File: config.mk
export PLATFORM = asap7
export DESIGN_NAME = i2s_rx_frame_fifo_flat
export DESIGN_NICKNAME = d
export VERILOG_FILES = /design/src/rtl/i2s_rx_frame_fifo_if.sv /design/src/rtl/i2s_rx_frame_fifo.sv /design/src/flat_wrapper.sv
export SDC_FILE = /design/constraint.sdc
export NUM_CORES = 1
export LEC_CHECK = 0
export ABC_CLOCK_PERIOD_IN_PS = 320
export BUFFER_PORTS_ARGS = -buffer_cell BUFx2_ASAP7_75t_R
export CORE_ASPECT_RATIO = 1.1
export CORE_MARGIN = 1
export CORE_UTILIZATION = 23
export CORNER = TC
export DETAILED_ROUTE_END_ITERATION = 10
export PLACE_DENSITY = 0.49
export SYNTH_ARGS = -nofsm -noshare
export SYNTH_HDL_FRONTEND = slang
export SYNTH_SLANG_ARGS = --single-unit
File: constraint.sdc
# times in ps, capacitances in fF
create_clock -name clk -period 320 [get_ports clk]
set_clock_uncertainty 10 [all_clocks]
set_input_delay 16 -clock clk [delete_from_list [all_inputs] [get_ports clk]]
set_output_delay 16 -clock clk [all_outputs]
set_load 0.5 [all_outputs]
File: src/rtl/i2s_rx_frame_fifo_if.sv
// Frame stream handshake between the I2S receiver FIFO and its consumer.
// The receiver drives valid/data, the consumer drives ready.
interface i2s_rx_frame_fifo_if #(
    parameter int W = 48
);
    logic         out_valid;
    logic         out_ready;
    logic [W-1:0] out_data;

    modport master (
        output out_valid,
        output out_data,
        input  out_ready
    );

    modport slave (
        input  out_valid,
        input  out_data,
        output out_ready
    );
endinterface

File: src/rtl/i2s_rx_frame_fifo.sv
// Multi-lane I2S / left-justified receiver oversampled on the system clock.
// Complete stereo frames are buffered in a small FIFO and drained by valid/ready.
module i2s_rx_frame_fifo #(
    parameter int DATA_W     = 24,
    parameter int NUM_LANES  = 1,
    parameter int FORMAT     = 0,
    parameter int FIFO_DEPTH = 8
) (
    input  logic                        clk,
    input  logic                        reset,
    input  logic                        bck,
    input  logic                        lrck,
    input  logic [NUM_LANES-1:0]        sdata,
    i2s_rx_frame_fifo_if.master         stream,
    output logic [$clog2(FIFO_DEPTH):0] fifo_level,
    output logic                        locked,
    output logic                        overflow,
    output logic                        short_word,
    input  logic                        clr_err
);
    localparam int FW = 2 * NUM_LANES * DATA_W;
    localparam int CW = $clog2(DATA_W + 1);
    localparam int PW = $clog2(FIFO_DEPTH);
    localparam logic [CW-1:0] DW_C    = CW'(DATA_W);
    localparam logic [CW-1:0] LAST    = CW'(DATA_W - 1);
    localparam logic [PW:0]   DEPTH_C = (PW + 1)'(FIFO_DEPTH);

    typedef logic [NUM_LANES-1:0][DATA_W-1:0] lanes_t;

    logic [1:0]           bck_sync;
    logic                 bck_d;
    logic [1:0]           lr_sync;
    logic [NUM_LANES-1:0] sd_s1;
    logic [NUM_LANES-1:0] sd_s2;
    logic                 rise;
    logic                 lr_edge;
    logic                 have_prev;
    logic                 lr_prev;
    logic                 active;
    logic                 chan;
    logic                 left_ok;
    logic [CW-1:0]        cnt;
    lanes_t               cur;
    lanes_t               hold_l;

    logic [CW-1:0]        nxt_cnt;
    lanes_t               nxt_cur;
    logic                 nxt_active;
    logic                 nxt_chan;
    logic                 fin;
    logic                 fin_short;
    lanes_t               fin_word;
    logic [FW-1:0]        frame;

    logic                 push_req;
    logic [FW-1:0]        push_data;
    logic [FW-1:0]        mem [FIFO_DEPTH];
    logic [PW-1:0]        wr_ptr;
    logic [PW-1:0]        rd_ptr;
    logic [PW:0]          count;
    logic                 pop;
    logic                 full;
    logic                 accept;

    // Place one serial bit at the position the bit counter points to (MSB first).
    function automatic logic [DATA_W-1:0] put(
        input logic [DATA_W-1:0] w,
        input logic [CW-1:0]     c,
        input logic              b
    );
        put = w;
        for (int i = 0; i < DATA_W; i++) begin
            if (c == CW'(DATA_W - 1 - i)) put[i] = b;
        end
    endfunction

    assign rise    = bck_sync[1] & ~bck_d;
    assign lr_edge = rise & have_prev & (lr_sync[1] != lr_prev);

    // Word assembly: slot start, bit capture, natural or truncated completion.
    always_comb begin
        nxt_cur    = cur;
        nxt_cnt    = cnt;
        nxt_active = active;
        nxt_chan   = chan;
        fin        = 1'b0;
        fin_short  = 1'b0;
        fin_word   = cur;
        if (lr_edge) begin
            if (active && cnt < DW_C) begin
                fin = 1'b1;
                for (int n = 0; n < NUM_LANES; n++) begin
                    fin_word[n] = (FORMAT == 0) ? put(cur[n], cnt, sd_s2[n]) : cur[n];
                end
                fin_short = (FORMAT != 0) || (cnt != LAST);
            end
            nxt_active = 1'b1;
            nxt_chan   = lr_sync[1];
            nxt_cnt    = '0;
            nxt_cur    = '0;
            if (FORMAT != 0) begin
                for (int n = 0; n < NUM_LANES; n++) begin
                    nxt_cur[n] = put('0, '0, sd_s2[n]);
                end
                nxt_cnt = CW'(1);
            end
        end else if (rise && active && cnt < DW_C) begin
            for (int n = 0; n < NUM_LANES; n++) begin
                nxt_cur[n] = put(cur[n], cnt, sd_s2[n]);
            end
            nxt_cnt = cnt + 1'b1;
            if (cnt == LAST) begin
                fin      = 1'b1;
                fin_word = nxt_cur;
            end
        end
    end

    // Frame layout per lane: right word above left word.
    always_comb begin
        frame = '0;
        for (int n = 0; n < NUM_LANES; n++) begin
            frame[2*n*DATA_W +: DATA_W]     = hold_l[n];
            frame[(2*n+1)*DATA_W +: DATA_W] = fin_word[n];
        end
    end

    // Synchronisers, lock tracking, word registers and frame hand-off.
    always_ff @(posedge clk) begin
        if (reset) begin
            bck_sync   <= '0;
            bck_d      <= 1'b0;
            lr_sync    <= '0;
            sd_s1      <= '0;
            sd_s2      <= '0;
            have_prev  <= 1'b0;
            lr_prev    <= 1'b0;
            locked     <= 1'b0;
            active     <= 1'b0;
            chan       <= 1'b0;
            cnt        <= '0;
            cur        <= '0;
            hold_l     <= '0;
            left_ok    <= 1'b0;
            push_req   <= 1'b0;
            push_data  <= '0;
            short_word <= 1'b0;
        end else begin
            bck_sync <= {bck_sync[0], bck};
            bck_d    <= bck_sync[1];
            lr_sync  <= {lr_sync[0], lrck};
            sd_s1    <= sdata;
            sd_s2    <= sd_s1;
            cur      <= nxt_cur;
            cnt      <= nxt_cnt;
            active   <= nxt_active;
            chan     <= nxt_chan;
            push_req <= 1'b0;
            if (rise) begin
                lr_prev   <= lr_sync[1];
                have_prev <= 1'b1;
            end
            if (lr_edge) locked <= 1'b1;
            if (fin && !chan) begin
                hold_l  <= fin_word;
                left_ok <= 1'b1;
            end
            if (fin && chan) begin
                left_ok <= 1'b0;
                if (left_ok) begin
                    push_req  <= 1'b1;
                    push_data <= frame;
                end
            end
            if (clr_err) short_word <= 1'b0;
            if (fin && fin_short) short_word <= 1'b1;
        end
    end

    assign pop    = stream.out_valid & stream.out_ready;
    assign full   = (count == DEPTH_C);
    assign accept = push_req & (~full | pop);

    // Frame FIFO; a push into a full FIFO survives only if a pop frees the slot.
    always_ff @(posedge clk) begin
        if (reset) begin
            for (int i = 0; i < FIFO_DEPTH; i++) mem[i] <= '0;
            wr_ptr   <= '0;
            rd_ptr   <= '0;
            count    <= '0;
            overflow <= 1'b0;
        end else begin
            if (accept) begin
                mem[wr_ptr] <= push_data;
                wr_ptr      <= wr_ptr + 1'b1;
            end
            if (pop) rd_ptr <= rd_ptr + 1'b1;
            count <= count + {{PW{1'b0}}, accept} - {{PW{1'b0}}, pop};
            if (clr_err) overflow <= 1'b0;
            if (push_req && full && !pop) overflow <= 1'b1;
        end
    end

    assign stream.out_valid = (count != '0);
    assign stream.out_data  = mem[rd_ptr];
    assign fifo_level       = count;
endmodule

File: src/flat_wrapper.sv
// flat-port wrapper written by rule: the top's interface ports become plain ports
module i2s_rx_frame_fifo_flat 
#(
    parameter int DATA_W     = 24,
    parameter int NUM_LANES  = 1,
    parameter int FORMAT     = 0,
    parameter int FIFO_DEPTH = 8
)
  (clk, reset, bck, lrck, sdata, fifo_level, locked, overflow, short_word, clr_err, stream_out_valid, stream_out_data, stream_out_ready);
  i2s_rx_frame_fifo_if #(.W(48)) stream_i ();
  input  logic clk;
  input  logic reset;
  input  logic bck;
  input  logic lrck;
  input  logic [NUM_LANES-1:0] sdata;
  output logic [$clog2(FIFO_DEPTH):0] fifo_level;
  output logic locked;
  output logic overflow;
  output logic short_word;
  input  logic clr_err;
  output wire logic [$bits(stream_i.out_valid)-1:0] stream_out_valid;
  output wire logic [$bits(stream_i.out_data)-1:0] stream_out_data;
  input wire logic [$bits(stream_i.out_ready)-1:0] stream_out_ready;
  assign stream_out_valid = stream_i.out_valid;
  assign stream_out_data = stream_i.out_data;
  assign stream_i.out_ready = stream_out_ready;
  i2s_rx_frame_fifo #(.DATA_W(DATA_W), .NUM_LANES(NUM_LANES), .FORMAT(FORMAT), .FIFO_DEPTH(FIFO_DEPTH)) u_core (.clk(clk), .reset(reset), .bck(bck), .lrck(lrck), .sdata(sdata), .stream(stream_i), .fifo_level(fifo_level), .locked(locked), .overflow(overflow), .short_word(short_word), .clr_err(clr_err));
endmodule
==> results.cfg <==
[timing]
fin_crit_ps = 428.7
slew_viol_final = 0
rsz0062_at_grt = true
holdWs_ps = 11.84
setup-violations-final = 50
relSlewSlack_pct = 29.34
setup_slack_ps = -108.7
fin_tns_setup_ps = -4359
hold_violations = 0
min_period_over_period_pct = 134.0
max_freq_ghz = 2.332
worst_slew_pin_slew_ps = 226.1

[worst_setup_path]
path_cells = BUFx16f -> BUFx6f -> BUFx12f -> OA211x2 -> OR3x1 -> OA21x2 -> BUFx3
crit_required_ps = 294
rrSetupSlack_ps = -1
reg2reg_depth = 8
r2r-end = u_core.mem[1][35]$_SDFFCE_PN0P_
crit_path_end_kind = primary output
crit_slowest_cell = DFFHQNx3
start_kind = flip-flop
crit_fanout = 38
crit_type = flip-flop to primary output
r2r-start = u_core.fifo_level[1]$_SDFF_PP0_
critPathArrivalTime_ps = 403
max_stage_delay_ps = 77
endpoint = stream_out_data[47]

[layout]
ff_latch_area_um2 = 149.7
layout_commonest_cell = DFFHQNx1
multi_input_area_um2 = 170.9
final_cell_mix = 509 x DFFHQNx1, 453 x OR3x1, 418 x OAI21x1, 197 x INVx1, 187 x NAND2x1
antenna_cells = 0
nFillCells = 6481
layout-drive-gt1-share_pct = 26.42
final_nets = 2740
area_growth_pct = 13.04
layoutNonFillerInstCount = 3134

[power_and_ir_drop]
p_per_area_nw_per_um2 = 11260
leakagePower_nw = 432.8
vdd_drop_max_mv = 5.130

[die]
fp.dieH_um = 42.97
die_width_um = 39.25
die_area_um2 = 1687
io_pins = 63
num_rows = 151
start_util_pct = 23.14
core_um2 = 1517

[grt]
grt_max_degree = 106
grt_pass1_wl_um = 13620
grt_overflow = 0
grt_pass1_vias = 21500
gr-usage-all-layers_pct = 6.521

[clocking]
htreeDepth = 1
clkLatencyLatePin_ps = 108
cts_tree = built
clockBufferDepth = 3
numCtsBuffers = 31
clockRootBuffer = BUFx8
cts_sinks = 513
clkTransAtPathRegs_ps = 17

[route]
drc = 0
wire_per_inst_um = 3.127
first_pass_iters = 4
viasPerCell = 7.992
drtAntennaViolNets = 0
drt_wl_total_um = 9799
vias = 25050
initialDrtViolationCount = 554

[logic_synthesis]
syn_area_um2 = 351.0
synth_area_per_cell_um2 = 0.1317
ys_ff_latch = 513
synth_comb_area_leader = compound AO/OA/AOI/OAI gates
ys_seq_area_share_pct = 42.62
synthAdderAreaFrac_pct = 0.05815
syn_inst = 2666
synth-compound-area-share_pct = 27.41
synth-simple-area-share_pct = 20.73
synth_xor_area_share_pct = 0.3198
yosys_warnings = 1
dominantRegCellSynth = DFFHQNx1
synth_cell_types = 33
syn_nets = 2674
synthArstFlopShare_pct = 0

[run]
cap_violations = 0

[place]
dp_hpwl_um = 5899
dp.cells = 2975
place_congestion = 0.5491
place_worst_setup_slack_ps = 2.592
portBuffers = 62

[outcome]
violations = setup timing
outcome = finished, violations left

[worst_hold_path]
hp-class = primary input to flip-flop
timing repair:
| item | 4_1_cts | 5_1_grt |
|---|---|---|
| gates resized for setup | 95 | 77 |
| endpoints found under the hold margin | 178 | 0 |
| pin swaps | 27 | 38 |
| setup endpoints to repair | 212 | 189 |
| gates cloned | 14 | 20 |
| hold buffers | 37 | 0 |
| setup buffers | 7 | 25 |
cells by family after synthesis:
| family | after synthesis |
|---|---|
| xor gates and xnor gates | 7 |
| adders and majority gates | 1 |
| buffers and inverters | 492 |
| and+or+nand+nor | 820 |
| AOI/OAI and AO/OA | 833 |
| DFF | 513 |
registers in the layout (all words and copies together) (netlist names), 2 cells and up, named ones only:
signal / count
u_core.hold_l: 24
u_core.push_data: 48
u_core.fifo_level: 4
u_core.cur: 24
u_core.cnt: 5
u_core.rd_ptr: 3
u_core.lr_sync: 2
u_core.wr_ptr: 3
u_core.mem: 384
u_core.bck_sync: 2
layout make-up:
type / instances / share of cell area (%)
sequential: 513 / 37.72
inverter: 201 / 2.267
clock buffer: 51 / 3.296
clock inverter: 6 / 0.3601
multi-input combinational: 1661 / 43.07
timing repair buffer: 324 / 10.51
tap: 378 / 2.778
worst min-delay path by stage:
stage                     cells past startpoint              from                               to
final                                         8  stream_out_ready  u_core.fifo_level[0]$_SDFF_PP0_
after global routing                          8              lrck     u_core.lr_sync[0]$_SDFF_PP0_
after CTS                                     8  stream_out_ready  u_core.fifo_level[0]$_SDFF_PP0_
after detailed placement                      2               bck    u_core.bck_sync[0]$_SDFF_PP0_
after global placement                        2              lrck     u_core.lr_sync[0]$_SDFF_PP0_
after floorplan                               1               bck    u_core.bck_sync[0]$_SDFF_PP0_
cells in the mapped netlist, types with 14 or more instances:
cell type | instances | area (um^2)
AO21x1 | 80 | 6.998
OAI21x1 | 418 | 48.76
DFFHQNx1 | 513 | 149.6
INVx1 | 201 | 8.792
OAI22x1 | 71 | 10.35
AND2x2 | 14 | 1.225
AND4x1 | 29 | 2.960
AND3x1 | 32 | 2.799
OR3x1 | 453 | 39.63
NAND2x1 | 188 | 16.45
OR2x2 | 55 | 4.811
NOR2x1 | 24 | 2.100
OA211x2 | 177 | 20.65
OA21x2 | 67 | 6.838
BUFx3 | 29 | 2.537
BUFx2 | 255 | 18.59
power breakdown:
group	switching (W)	internal, W	total (W)	leakage, nW
logic	0.000425	0.000523	0.000949	299
registers	0.00000769	0.00192	0.00192	113
clock network	0.000724	0.000871	0.00160	21.2
total	0.00116	0.00331	0.00447	433
critical path, delay by kind of cell, from the launching register on:
family	cells	cell delay, ps
flip-flops	1	77
buffers and inverters	4	92
AND/OR/NAND/NOR	1	30
AO/OA/AOI/OAI	2	70
per-layer routing:
layer	wire length, um	part of all wire, %	GRT usage, %	up-vias
M7	0	0	0	-
M6	0	0	0	0
M2	4365	45	16.70	14570
M3	4727	48	13.16	1052
M1	-	-	-	9348
M5	103	1.1	0.6561	0
M4	603	6.2	1.096	74
through the flow:
step / util [%] / instance area (um^2) / total power, W
after floorplan: - / 351.0 / 0.002508
after global placement: 23.98 / 363.8 / 0.002726
after detailed placement: 23.98 / 363.8 / 0.002724
after CTS: 25.49 / 386.7 / 0.004346
after global routing: 26.16 / 396.8 / 0.004586
final: 26.16 / 396.8 / 0.004467
No activity file was read; power rests on OpenSTA's default activity.
